$ cat src/rtl/ad9361_seq_engine.sv
// ad9361_seq_engine: table-driven SPI register sequencer for AD9361 bring-up.
// Walks a synchronous command ROM (WRITE / masked POLL with retry / DELAY / END)
// and drives the ad936_spi_drv request/busy handshake.
// Build option: define AD9361_SEQ_WRITE_VERIFY_EN to read back and compare
// every WRITE under its mask (mask 0x00 means 0xFF).
module ad9361_seq_engine #(
    parameter int unsigned ADDR_W   = 12,
    parameter int unsigned DEPTH    = 2600,
    parameter int unsigned NFLAG    = 16,
    parameter int unsigned DLY_DIV  = 20000,
    parameter int unsigned POLL_MAX = 1000,
    parameter int unsigned POLL_GAP = 20000
) (
    input  logic              sys_clk,
    input  logic              sys_rst,
    input  logic              start,
    output logic [ADDR_W-1:0] rom_addr,
    input  logic [31:0]       rom_data,
    output logic [9:0]        spi_addr,
    output logic [7:0]        spi_wdata,
    output logic              spi_req,
    output logic              spi_wr_rdn,
    input  logic [7:0]        spi_rdata,
    input  logic              spi_rdata_vld,
    input  logic              spi_busy,
    output logic              seq_busy,
    output logic              seq_done,
    output logic              seq_err,
    output logic [ADDR_W-1:0] err_idx,
    output logic [NFLAG-1:0]  flags
);
    localparam int unsigned ATT_W = $clog2(POLL_MAX + 1);
    localparam int unsigned GAP_W = (POLL_GAP > 1) ? $clog2(POLL_GAP) : 1;
    localparam int unsigned DIV_W = (DLY_DIV > 1) ? $clog2(DLY_DIV) : 1;

    typedef enum logic [1:0] {OP_WRITE, OP_POLL, OP_DELAY, OP_END} op_t;
    typedef enum logic [3:0] {
        S_IDLE, S_FETCH, S_DECODE, S_ISSUE, S_ACK, S_RDWAIT,
        S_CHECK, S_GAP, S_DELAY, S_NEXT, S_DONE, S_ERR
    } state_t;

    state_t            state_q, state_d;
    logic [ADDR_W-1:0] idx_q, idx_d, err_idx_q, err_idx_d;
    logic [31:0]       cmd_q, cmd_d;
    logic [NFLAG-1:0]  flags_q, flags_d;
    logic              done_q, done_d, err_q, err_d;
    logic [ATT_W-1:0]  att_q, att_d;
    logic [GAP_W-1:0]  gap_q, gap_d;
    logic [DIV_W-1:0]  div_q, div_d;
    logic [25:0]       tick_q, tick_d;
    logic [7:0]        rdata_q, rdata_d;
    logic [7:0]        cmp_mask;
    logic              rd_match;
    logic              issuing;
    op_t               cmd_op;
`ifdef AD9361_SEQ_WRITE_VERIFY_EN
    logic              vfy_q, vfy_d;
`endif

    assign cmd_op   = op_t'(cmd_q[31:30]);
    assign issuing  = (state_q == S_ISSUE) || (state_q == S_ACK);
    assign rom_addr = idx_q;
    assign spi_addr  = issuing ? cmd_q[25:16] : '0;
    assign spi_wdata = issuing ? cmd_q[7:0]   : '0;
    // Request drops combinationally the cycle the driver reports busy.
    assign spi_req  = (state_q == S_ACK) && !spi_busy;
`ifdef AD9361_SEQ_WRITE_VERIFY_EN
    assign spi_wr_rdn = issuing && (cmd_op == OP_WRITE) && !vfy_q;
`else
    assign spi_wr_rdn = issuing && (cmd_op == OP_WRITE);
`endif
    assign seq_busy = !((state_q == S_IDLE) || (state_q == S_DONE) || (state_q == S_ERR));
    assign seq_done = done_q;
    assign seq_err  = err_q;
    assign err_idx  = err_idx_q;
    assign flags    = flags_q;

    // Masked compare of the latched read data against the command's expected byte.
    always_comb begin
        cmp_mask = cmd_q[15:8];
`ifdef AD9361_SEQ_WRITE_VERIFY_EN
        if (vfy_q && (cmp_mask == '0)) cmp_mask = '1;
`endif
        rd_match = (rdata_q & cmp_mask) == (cmd_q[7:0] & cmp_mask);
    end

    // Next-state logic for the sequencer.
    always_comb begin
        state_d   = state_q;
        idx_d     = idx_q;
        err_idx_d = err_idx_q;
        cmd_d     = cmd_q;
        flags_d   = flags_q;
        done_d    = done_q;
        err_d     = err_q;
        att_d     = att_q;
        gap_d     = gap_q;
        div_d     = div_q;
        tick_d    = tick_q;
        rdata_d   = rdata_q;
`ifdef AD9361_SEQ_WRITE_VERIFY_EN
        vfy_d     = vfy_q;
`endif
        case (state_q)
            S_IDLE, S_DONE, S_ERR: begin
                if (start) begin
                    state_d   = S_FETCH;
                    idx_d     = '0;
                    err_idx_d = '0;
                    flags_d   = '0;
                    done_d    = 1'b0;
                    err_d     = 1'b0;
                    att_d     = '0;
`ifdef AD9361_SEQ_WRITE_VERIFY_EN
                    vfy_d     = 1'b0;
`endif
                end
            end
            S_FETCH: state_d = S_DECODE;
            S_DECODE: begin
                cmd_d = rom_data;
                case (op_t'(rom_data[31:30]))
                    OP_WRITE, OP_POLL: state_d = S_ISSUE;
                    OP_DELAY: begin
                        tick_d  = rom_data[25:0];
                        div_d   = '0;
                        state_d = (rom_data[25:0] == '0) ? S_NEXT : S_DELAY;
                    end
                    default: begin
                        done_d  = 1'b1;
                        state_d = S_DONE;
                    end
                endcase
            end
            S_ISSUE: if (!spi_busy) state_d = S_ACK;
            S_ACK: begin
                if (spi_busy) begin
`ifdef AD9361_SEQ_WRITE_VERIFY_EN
                    if ((cmd_op == OP_POLL) || vfy_q) state_d = S_RDWAIT;
                    else begin
                        vfy_d   = 1'b1;
                        state_d = S_ISSUE;
                    end
`else
                    state_d = (cmd_op == OP_POLL) ? S_RDWAIT : S_NEXT;
`endif
                end
            end
            S_RDWAIT: begin
                if (spi_rdata_vld) begin
                    rdata_d = spi_rdata;
                    state_d = S_CHECK;
                end
            end
            S_CHECK: begin
`ifdef AD9361_SEQ_WRITE_VERIFY_EN
                if (vfy_q) begin
                    vfy_d = 1'b0;
                    if (rd_match) state_d = S_NEXT;
                    else begin
                        err_d     = 1'b1;
                        err_idx_d = idx_q;
                        state_d   = S_ERR;
                    end
                end else
`endif
                if (rd_match) begin
                    for (int unsigned i = 0; i < NFLAG; i++) begin
                        if (32'(cmd_q[29:26]) == i) flags_d[i] = 1'b1;
                    end
                    att_d   = '0;
                    state_d = S_NEXT;
                end else if (32'(att_q) + 32'd1 >= POLL_MAX) begin
                    att_d     = att_q + ATT_W'(1);
                    err_d     = 1'b1;
                    err_idx_d = idx_q;
                    state_d   = S_ERR;
                end else begin
                    att_d   = att_q + ATT_W'(1);
                    gap_d   = '0;
                    state_d = S_GAP;
                end
            end
            S_GAP: begin
                if (32'(gap_q) == POLL_GAP - 1) begin
                    gap_d   = '0;
                    state_d = S_ISSUE;
                end else begin
                    gap_d = gap_q + GAP_W'(1);
                end
            end
            S_DELAY: begin
                if (32'(div_q) == DLY_DIV - 1) begin
                    div_d = '0;
                    if (tick_q == 26'd1) state_d = S_NEXT;
                    else tick_d = tick_q - 26'd1;
                end else begin
                    div_d = div_q + DIV_W'(1);
                end
            end
            S_NEXT: begin
                if (32'(idx_q) + 32'd1 == DEPTH) begin
                    err_d     = 1'b1;
                    err_idx_d = ADDR_W'(DEPTH - 1);
                    state_d   = S_ERR;
                end else begin
                    idx_d   = idx_q + ADDR_W'(1);
                    state_d = S_FETCH;
                end
            end
            default: state_d = S_IDLE;
        endcase
    end

    // State and datapath registers.
    always_ff @(posedge sys_clk or posedge sys_rst) begin
        if (sys_rst) begin
            state_q   <= S_IDLE;
            idx_q     <= '0;
            err_idx_q <= '0;
            cmd_q     <= '0;
            flags_q   <= '0;
            done_q    <= 1'b0;
            err_q     <= 1'b0;
            att_q     <= '0;
            gap_q     <= '0;
            div_q     <= '0;
            tick_q    <= '0;
            rdata_q   <= '0;
        end else begin
            state_q   <= state_d;
            idx_q     <= idx_d;
            err_idx_q <= err_idx_d;
            cmd_q     <= cmd_d;
            flags_q   <= flags_d;
            done_q    <= done_d;
            err_q     <= err_d;
            att_q     <= att_d;
            gap_q     <= gap_d;
            div_q     <= div_d;
            tick_q    <= tick_d;
            rdata_q   <= rdata_d;
        end
    end

`ifdef AD9361_SEQ_WRITE_VERIFY_EN
    // Marks the readback phase that follows each WRITE.
    always_ff @(posedge sys_clk or posedge sys_rst) begin
        if (sys_rst) vfy_q <= 1'b0;
        else         vfy_q <= vfy_d;
    end
`endif

endmodule

$ cat config.mk
export PLATFORM = asap7
export DESIGN_NAME = ad9361_seq_engine
export DESIGN_NICKNAME = d
export VERILOG_FILES = /design/src/rtl/ad9361_seq_engine.sv
export SDC_FILE = /design/constraint.sdc
export NUM_CORES = 1
export LEC_CHECK = 0
export BUFFER_PORTS_ARGS = -buffer_cell BUFx2_ASAP7_75t_R
export CORE_ASPECT_RATIO = 1.25
export CORE_MARGIN = 1
export CORE_UTILIZATION = 40
export CORNER = TC
export DETAILED_ROUTE_END_ITERATION = 6
export GPL_ROUTABILITY_DRIVEN = 0
export PLACE_DENSITY = 0.71
export SLEW_MARGIN = 20
export SYNTH_ARGS = -nofsm -noshare
export SYNTH_HDL_FRONTEND = slang
export SYNTH_SLANG_ARGS = --single-unit
export TNS_END_PERCENT = 100
$ cat constraint.sdc
# times in ps, capacitances in fF
create_clock -name sys_clk -period 820 [get_ports sys_clk]
set_clock_uncertainty 15 [all_clocks]
set_input_delay 246 -clock sys_clk [delete_from_list [all_inputs] [get_ports sys_clk]]
set_output_delay 246 -clock sys_clk [all_outputs]
set_load 1 [all_outputs]
==> results of run 1 <==
-- layout make-up --
| class | count | area, sq um |
|---|---|---|
| tap | 148 | 4.316 |
| sequential | 152 | 57.62 |
| tie | 152 | 6.648 |
| multi-input combinational | 609 | 63.15 |
| inverter | 112 | 4.943 |
| timing repair buffer | 110 | 8.121 |
| clock inverter | 13 | 1.560 |
| fill | 1645 | 171.4 |
| clock buffer | 19 | 3.747 |
-- power groups by stage --
stage	Clock, mW	Combinational [mW]	Sequential (mW)
floorplan	0	0.417	0.366
global placement	0	0.436	0.391
detailed placement	0	0.441	0.391
CTS	0.196	0.442	0.388
global route	0.203	0.463	0.395
finish	0.194	0.441	0.388
-- layer usage --
metal  routed length (um)  global-route usage, %
M6                      0                      0
M7                      0                      0
M5                    112                  2.767
M2                    956                  17.53
M4                    207                  1.683
M3                   1340                  16.67
-- critical path: cells and delay by family, from the launching register on --
family,cells,cell delay (ps)
simple gates,3,168
compound gates,1,23
flops,1,113
buf+inv,2,72
-- metrics by stage --
stage | hold WS, ps | area (sq um) | setup slack, ps
floorplan | 40.37 | 137.3 | 146.6
global placement | 42.36 | 144.8 | 185.7
detailed placement | 43.14 | 144.8 | 174.9
CTS | 42.92 | 150.1 | 80.81
global route | 43.23 | 150.1 | 49.98
finish | 42.43 | 150.1 | 82.34
-- cell families (layout without fill, tap and decap cells) --
group,Yosys count,in the layout,synth area share (%)
other cells,1,152,0.03346
buf+inv,170,254,7.584
compound gates,278,278,23.68
flops,152,152,44.08
xor+xnor,15,15,1.840
simple gates,316,316,22.79
-- registers in the layout (all words and copies together) (netlist names) --
register / flops
seq_err: 1
div_q: 15
gap_q: 15
tick_q: 26
rom_addr: 12
rdata_q: 8
seq_done: 1
att_q: 10
state_q: 4
err_idx: 12
flags: 16
cmd_q: 32
-- worst min path at each step --
| stage | start | to | slack, ps | cells past startpoint |
|---|---|---|---|---|
| 2_1_floorplan | div_q[14] | div_q[14] | 40 | 1 |
| 3_3_place_gp | div_q[14] | div_q[14] | 42 | 1 |
| 3_5_place_dp | div_q[14] | div_q[14] | 43 | 1 |
| 4_1_cts | err_idx[5] | err_idx[5] | 43 | 1 |
| 5_1_grt | err_idx[5] | err_idx[5] | 43 | 1 |
| 6_report | err_idx[11] | err_idx[11] | 42 | 1 |
-- layout by cell type, fill, tap and decap left out, types with 3 or more instances in the layout --
| cell | count |
|---|---|
| DFFASRHQNx1 | 152 |
| AND3x1 | 44 |
| OAI22x1 | 11 |
| AO22x2 | 22 |
| AO21x2 | 3 |
| OA211x2 | 9 |
| INVx3 | 8 |
| NOR2x1 | 45 |
| AND4x1 | 16 |
| OA21x2 | 73 |
| AO32x1 | 6 |
| INVx1 | 111 |
| OR2x2 | 13 |
| AND5x1 | 7 |
| OR5x1 | 12 |
| AOI22x1 | 4 |
| OR3x1 | 55 |
| BUFx10 | 17 |
| AOI21x1 | 36 |
| XNOR2x2 | 14 |
| AO21x1 | 67 |
| BUFx2 | 107 |
| TIEHIx1 | 152 |
| OAI21x1 | 28 |
| OR4x1 | 35 |
| NAND2x1 | 60 |
| AO22x1 | 13 |
| AND2x2 | 19 |
| AO221x1 | 3 |
==> flow_summary_export.csv, run 1 <==
group,metric,value,unit
clock_tree,clk_pin_slew,16,ps
pwr,power,1.023,mW
clock_tree,clock-root-buffer,"BUFx4",
detailed_routing,vias,9470,
timing,tns,0,ps
clock_tree,clock-sinks,152,
global_routing,grt_use_total,7.917,%
detailed_routing,drt-vias-per-instance,7.202,
clock_tree,hold_buffers,0,
global_routing,grt_pass1_vias,8697,
pwr,p_sw,0.4052,mW
placed_design,port_buffers,107,
detailed_routing,drt-initial-drc-count,208,
synthesis,avgSynthCellArea,0.1403,sq um
floorplan,start_util,40.66,%
timing,hold_violations,0,
synthesis,async_reset_ff_share,100.0,%
pwr,peakVddDrop,2486,uV
timing,setup_viol,0,
timing,relSlewSlack,32.25,%
placed_design,dp_hpwl,1.905,mm
detailed_routing,drc,0,
synthesis,syn_inst,932,
floorplan,rows,74,
setup_path,r2r_slack,297,ps
detailed_routing,postRouteAntennaNets,0,
setup_path,critPathCapture,"spi_addr[6]",
clock_tree,cts_setup_buffers,0,
timing,finalCritPeriodShare,89.96,%
layout,nNetsFinal,1199,
status,status,"finished, final reports clean",
setup_path,critPathMaxFanout,18,
setup_path,crit_path_top_delay_cell,"DFFASRHQNx1",
layout,drive_gt1_share,26.39,%
setup_path,crit_chain,"INVx1 > NAND2x1 > OAI22x1 > NAND2x1 > NOR2x1 > BUFx2",
setup_path,reg2reg_depth,5,
clock_tree,post_cts_resized,0,
pwr,switching_share,39.59,%
global_routing,grt_pass1_wl,4.191,mm
setup_path,cp_common_cell,"NAND2x1",
synthesis,synth_most_common_cell,"DFFASRHQNx1",
synthesis,synth_warnings,1,
layout,area_growth,14.82,%
pwr,leakagePower,104.7,nW
pwr,p_int,0.6181,mW
setup_path,arrival,477,ps
floorplan,die-area,403.6,sq um
floorplan,coreArea,321.5,sq um
synthesis,synthFlopType,"DFFASRHQNx1",
timing,slew_violations,0,
pwr,power_density,6818,nW/um^2
setup_path,worstSetupStartpoint,"state_q[1]",
setup_path,r2r_start,"state_q[2]",
setup_path,end_kind,"output port",
pwr,clockPowerShare,19.0,%
run,cap_violations,0,
clock_tree,cts_made_buffers,17,
synthesis,synth_commonest_cells,"DFFASRHQNx1, INVx1, OA21x2",
detailed_routing,drt_first_pass_iters,4,
timing,fmaxAchievable,1356,MHz
synthesis,synth.cell_area,130.7,sq um
timing,period_minus_slack,737.7,ps
synthesis,yosysTopAreaCellShare,44.08,%
layout,final_cell_count_no_fill,1315,
setup_path,criticalPathCategory,"reg -> out",
synthesis,ys_seq_elements,152,
setup_path,startpoint_type,"register",
floorplan,die_width,18.17,um
detailed_routing,wirelength,2.616,mm
timing,grt_setup_unrepaired,"no",
setup_path,r2r_end,"tick_q[0]",
floorplan,fp.dieH,22.21,um
synthesis,yosysSeqAreaShare,44.08,%
setup_path,cpPeakStageDelay,113,ps
worst_hold_path,min-delay-path-class,"reg -> reg",
clock_tree,clk_latency,88,ps
global_routing,overflow,0,
synthesis,netlist.top_cell.by_area,"DFFASRHQNx1",
timing,worstMarginPinSlew,216.8,ps
pwr,pwr-share-comb,43.1,%
floorplan,io_pins,108,
clock_tree,htreeDepth,4,
placed_design,dp_cells,1283,
global_routing,grt_max_degree,78,
layout,n_antenna_cell,0,
synthesis,synth_cell_type_count,38,
detailed_routing,post_drt_wl_per_cell,1.989,um
clock_tree,clock_path_buffers,2,
pwr,p_seq_share,37.9,%
setup_path,cp_data_required_time,559,ps
synthesis,synth_area_leaders,"DFFASRHQNx1, OA21x2, AO21x1",
layout,utilization,46.69,%
clock_tree,cts_tree,"done",
(Power assumes the default switching activity.)
==> run 2, diff against run 1 <==
- CAP_MARGIN: unset -> 20
- GPL_TIMING_DRIVEN: unset -> 0
==> flow_summary_export.csv, run 2 (same netlist as run 1, synthesis figures left out) <==
group,metric,value,unit
status,status,"finished, final reports clean",
global_routing,grt_pass1_vias,8970,
timing,setup_viol,0,
clock_tree,cts_tree,"done",
detailed_routing,drt_first_pass_iters,4,
layout,drive_gt1_share,29.88,%
pwr,peakVddDrop,3076,uV
timing,whs,41.57,ps
setup_path,startpoint_type,"register",
pwr,p_int,0.6685,mW
detailed_routing,wirelength,2.832,mm
worst_hold_path,min-delay-path-class,"reg -> reg",
pwr,pwr-share-comb,46.2,%
floorplan,start_util,40.66,%
setup_path,worstSetupStartpoint,"state_q[2]",
floorplan,fp.dieH,22.21,um
clock_tree,clk_pin_slew,16,ps
detailed_routing,drc,0,
global_routing,overflow,0,
timing,slew_violations,0,
pwr,power,1.086,mW
layout,n_antenna_cell,0,
layout,largest_reg_flops,32,
clock_tree,clock-sinks,152,
pwr,p_sw,0.4175,mW
setup_path,end_kind,"output port",
layout,mostFrequentLayoutCells,"DFFASRHQNx1, TIEHIx1, BUFx2",
placed_design,port_buffers,107,
clock_tree,clock_path_buffers,2,
global_routing,grt_use_total,8.595,%
clock_tree,hold_buffers,0,
floorplan,rows,74,
timing,hold_violations,0,
pwr,leakagePower,115.8,nW
pwr,power_density,6957,nW/um^2
clock_tree,post_cts_resized,0,
global_routing,grt_max_degree,49,
timing,tns,0,ps
setup_path,criticalPathCategory,"reg -> out",
layout,multi_input_area,63.15,sq um
layout,top_register,"cmd_q",
layout,regArea,57.62,sq um
worst_hold_path,hold_start,"div_q[14]",
floorplan,io_pins,108,
timing,grt_setup_unrepaired,"no",
clock_tree,clk_latency,87,ps
timing,finalCritPeriodShare,84.67,%
setup_path,arrival,433,ps
global_routing,grt_pass1_wl,4.489,mm
detailed_routing,vias,9858,
placed_design,dp_hpwl,2.135,mm
run,cap_violations,0,
detailed_routing,drt-vias-per-instance,7.180,
timing,period_minus_slack,694.3,ps
layout,area_growth,19.42,%
detailed_routing,postRouteAntennaNets,0,
timing,fmaxAchievable,1440,MHz
clock_tree,cts_setup_buffers,0,
detailed_routing,drt-initial-drc-count,226,
setup_path,critPathMaxFanout,10,
detailed_routing,post_drt_wl_per_cell,2.063,um
layout,utilization,48.55,%
timing,relSlewSlack,63.36,%
layout,nNetsFinal,1257,
floorplan,die_width,18.17,um
floorplan,die-area,403.6,sq um
pwr,p_seq_share,34.3,%
setup_path,cp_data_required_time,559,ps
floorplan,coreArea,321.5,sq um
timing,worstMarginPinSlew,117.3,ps
clock_tree,clock-root-buffer,"BUFx4",
setup_path,r2r_start,"tick_q[8]",
pwr,clockPowerShare,19.5,%
clock_tree,cts_made_buffers,17,
layout,n_fill_cell,1668,
pwr,switching_share,38.44,%
clock_tree,htreeDepth,4,
## run 2: cell count changes in the layout (fill, tap and decap cells not counted), sizes merged
cell     change
BUF         +64
INV          -4
CKINVDC      -2
## run 2: cell type report
| cell class | count | area share, % |
|---|---|---|
| Clock inverter | 7 | 0.4109 |
| Sequential cell | 152 | 36.91 |
| Tie cell | 152 | 4.259 |
| Tap cell | 148 | 2.765 |
| Timing Repair Buffer | 110 | 5.763 |
| Clock buffer | 25 | 3.063 |
| Inverter | 112 | 3.166 |
| Buffer | 58 | 3.213 |
| Multi-Input combinational cell | 609 | 40.45 |
## run 2: routing by layer
| metal | part of all wire (%) | global-route usage [%] | vias to the layer above | wire [um] |
|---|---|---|---|---|
| M7 | 0 | 0 | - | 0 |
| M6 | 0 | 0 | 0 | 0 |
| M5 | 3.4 | 2.507 | 2 | 96 |
| M4 | 8.5 | 1.947 | 109 | 242 |
| M3 | 52 | 18.38 | 525 | 1480 |
| M2 | 36 | 19.03 | 5550 | 1012 |
| M1 | - | - | 3672 | - |
## run 2: worst max-delay path, stage by stage, from the launching register on
cell         delay (ps)
DFFASRHQNx1          78
BUFx2                45
NAND2x1              34
OAI22x1              23
NAND2x1              57
BUFx2                60
NOR2x1               18
BUFx2                23
## run 2: worst paths after layout
check	end	slack, ps	cells after the start
worst max-delay path	spi_wdata[3]	126	7
worst min-delay path	div_q[14]	42	1
worst max register to register	tick_q[15]	433	8
worst min register to register	div_q[14]	42	1
max in group asynchronous	tick_q[17]	534	3
min in group asynchronous	flags[12]	159	2
## run 2: power by group through the flow
stage	sequential (mW)	combinational [mW]	clock (mW)
5_1_grt	0.378	0.526	0.221
3_5_place_dp	0.376	0.500	0
6_report	0.373	0.502	0.211
2_1_floorplan	0.366	0.417	0
3_3_place_gp	0.377	0.494	0
4_1_cts	0.373	0.502	0.213
## run 2: per-stage QoR
stage / worst slack [ps] / instance area (sq um) / instances
after global placement: 12.78 / 149.4 / 1338
after CTS: 128.2 / 156.1 / 1373
after global routing: 108.6 / 156.1 / 1373
after detailed placement: 219.3 / 150.7 / 1341
final: 125.7 / 156.1 / 1373
after floorplan: 146.6 / 137.3 / 1083
==> run 3, diff against run 2 <==
- ABC_AREA: unset -> 1
- PLACE_DENSITY: 0.71 -> 0.73
- clock period: 820 -> 580 ps (I/O delays scaled with it)
==> flow_summary_export.csv, run 3 <==
group,metric,value,unit
status,status,"finished, final reports clean",
clock_tree,clk_latency,88,ps
synthesis,synth_warnings,1,
pwr,power_density,9335,nW/um^2
global_routing,grt_pass1_wl,4.613,mm
clock_tree,cts_made_buffers,17,
pwr,p_int,0.8760,mW
floorplan,fp.dieH,22.80,um
setup_path,criticalPathCategory,"reg -> out",
layout,nNetsFinal,1355,
timing,relSlewSlack,62.95,%
pwr,clockPowerShare,19.0,%
detailed_routing,wirelength,2.903,mm
pwr,p_sw,0.6573,mW
timing,whs,41.28,ps
setup_path,r2r_end,"tick_q[16]",
setup_path,end_kind,"output port",
setup_path,startpoint_type,"register",
floorplan,io_pins,108,
detailed_routing,drt_first_pass_iters,4,
clock_tree,cts_tree,"done",
placed_design,place_area,158.2,sq um
setup_path,r2r_start,"state_q[3]",
layout,postLayoutCellArea,164.3,sq um
pwr,switching_share,42.86,%
synthesis,ys_seq_elements,152,
setup_path,arrival,370,ps
synthesis,synthFlopType,"DFFASRHQNx1",
clock_tree,clock-root-buffer,"BUFx4",
detailed_routing,drt-vias-per-instance,6.666,
detailed_routing,drc,0,
layout,drive_gt1_share,22.30,%
synthesis,avgSynthCellArea,0.1344,sq um
placed_design,port_buffers,107,
floorplan,coreArea,340.2,sq um
setup_path,crit_chain,"NAND2x1 > INVx2 > AND3x1 > INVx1 > AND2x2 > BUFx6f > NOR2x1 > BUFx2",
synthesis,syn_inst,1030,
run,cap_violations,0,
global_routing,overflow,0,
detailed_routing,drt-initial-drc-count,167,
clock_tree,clk_pin_slew,17,ps
layout,n_fill_cell,1763,
synthesis,synth_most_common_cell,"DFFASRHQNx1",
synthesis,synth_cell_type_count,33,
timing,tns,0,ps
setup_path,crit_buf_inv,4,
layout,utilization,48.29,%
clock_tree,hold_buffers,0,
global_routing,grt_max_degree,59,
worst_hold_path,min-delay-path-class,"reg -> reg",
setup_path,reg2reg_depth,11,
pwr,peakVddDrop,3498,uV
setup_path,cpPeakStageDelay,65,ps
floorplan,die-area,425.0,sq um
layout,largest_reg_flops,32,
worst_hold_path,hold_end,"gap_q[8]",
timing,finalCritPeriodShare,96.33,%
synthesis,synth_commonest_cells,"DFFASRHQNx1, INVx1, NOR2x1",
timing,fmaxAchievable,1790,MHz
timing,hold_violations,0,
clock_tree,clock-sinks,152,
synthesis,netlist.top_cell.by_area,"DFFASRHQNx1",
setup_path,r2r_slack,162,ps
synthesis,synth_area_leaders,"DFFASRHQNx1, NOR2x1, NAND2x1",
worst_hold_path,hold_depth,1,
global_routing,grt_pass1_vias,9320,
placed_design,dp_hpwl,2.291,mm
timing,period_minus_slack,558.7,ps
floorplan,die_width,18.64,um
synthesis,synth.cell_area,138.4,sq um
timing,slew_violations,0,
pwr,leakagePower,117.5,nW
floorplan,start_util,40.70,%
detailed_routing,post_drt_wl_per_cell,1.968,um
timing,setup_viol,0,
floorplan,rows,76,
setup_path,cpLargestDelayFamily,"simple AND/OR/NAND/NOR gates",
synthesis,async_reset_ff_share,100.0,%
timing,worstMarginPinSlew,118.5,ps
layout,mostFrequentLayoutCells,"DFFASRHQNx1, TIEHIx1, INVx1",
timing,grt_setup_unrepaired,"no",
layout,area_growth,18.65,%
detailed_routing,vias,9832,
setup_path,cp_data_required_time,391,ps
pwr,p_seq_share,32.4,%
clock_tree,clock_path_buffers,2,
layout,n_antenna_cell,0,
worst_hold_path,hold_start,"gap_q[8]",
clock_tree,htreeDepth,4,
synthesis,yosysSeqAreaShare,41.62,%
detailed_routing,postRouteAntennaNets,0,
synthesis,yosysTopAreaCellShare,41.62,%
pwr,pwr-share-comb,48.6,%
global_routing,grt_use_total,8.508,%
layout,top_register,"cmd_q",
setup_path,critPathMaxFanout,10,
setup_path,crit_path_top_delay_cell,"DFFASRHQNx1",
run 3: stage by stage:
step	power [mW]	worst slack (ps)	std cells
after floorplan	1.109	105.8	1181
after global placement	1.234	34.15	1440
after detailed placement	1.245	33.92	1442
after CTS	1.541	3.529	1476
after global routing	1.593	2.703	1475
final	1.533	21.29	1475
run 3: repair_timing:
action,4_1_cts,5_1_grt
resized for setup,4,0
endpoints found under the hold margin,0,0
setup buffers,2,0
endpoints found under the setup margin,14,11
run 3: area by class of cell:
class	count	area [sq um]	share of cell area, %
plain buffers	37	3.295	2.006
tie cells	152	6.648	4.048
flip-flops and latches	152	57.62	35.08
inverters	153	6.911	4.207
clock inverters	9	1.589	0.9675
clock buffers	23	4.272	2.601
repair buffers	111	8.850	5.388
well taps	152	4.432	2.698
multi-input cells	686	70.64	43.01
run 3: cells by family (layout without fill, tap and decap cells):
logic type	count (synthesis)	after routing	share of synthesized area, %
and+or+nand+nor	399	399	27.59
xor gates and xnor gates	29	29	3.360
buffers and inverters	191	333	7.320
AOI/OAI and AO/OA	258	258	20.07
DFF	152	152	41.62
other	1	152	0.03160
run 3: how the worst max path moves through the flow:
| stage | startpoint | endpoint | slack, ps | cells after the start |
|---|---|---|---|---|
| final | state_q[3] | spi_wdata[4] | 21 | 8 |
| after global routing | state_q[3] | spi_wdata[4] | 3 | 8 |
| after CTS | state_q[2] | spi_addr[8] | 4 | 9 |
| after detailed placement | state_q[2] | spi_addr[8] | 34 | 9 |
| after global placement | state_q[2] | spi_addr[8] | 34 | 9 |
| after floorplan | state_q[2] | spi_addr[6] | 106 | 8 |
run 3: power groups by stage:
stage          logic (mW)  clock network (mW)  registers, mW
2_1_floorplan       0.619                   0          0.490
3_3_place_gp        0.730                   0          0.504
3_5_place_dp        0.742                   0          0.503
4_1_cts             0.749               0.295          0.497
5_1_grt             0.785               0.305          0.504
6_report            0.746               0.291          0.497
run 3: per-layer routing:
| metal | up-vias | global-route usage [%] | routed length [um] | share of wire [%] |
|---|---|---|---|---|
| M1 | 3773 | - | - | - |
| M2 | 5464 | 17.69 | 1002 | 35 |
| M3 | 501 | 19.02 | 1569 | 54 |
| M4 | 94 | 1.907 | 232 | 8.0 |
| M5 | 0 | 2.635 | 99 | 3.4 |
| M6 | 0 | 0 | 0 | 0 |
| M7 | - | 0 | 0 | 0 |
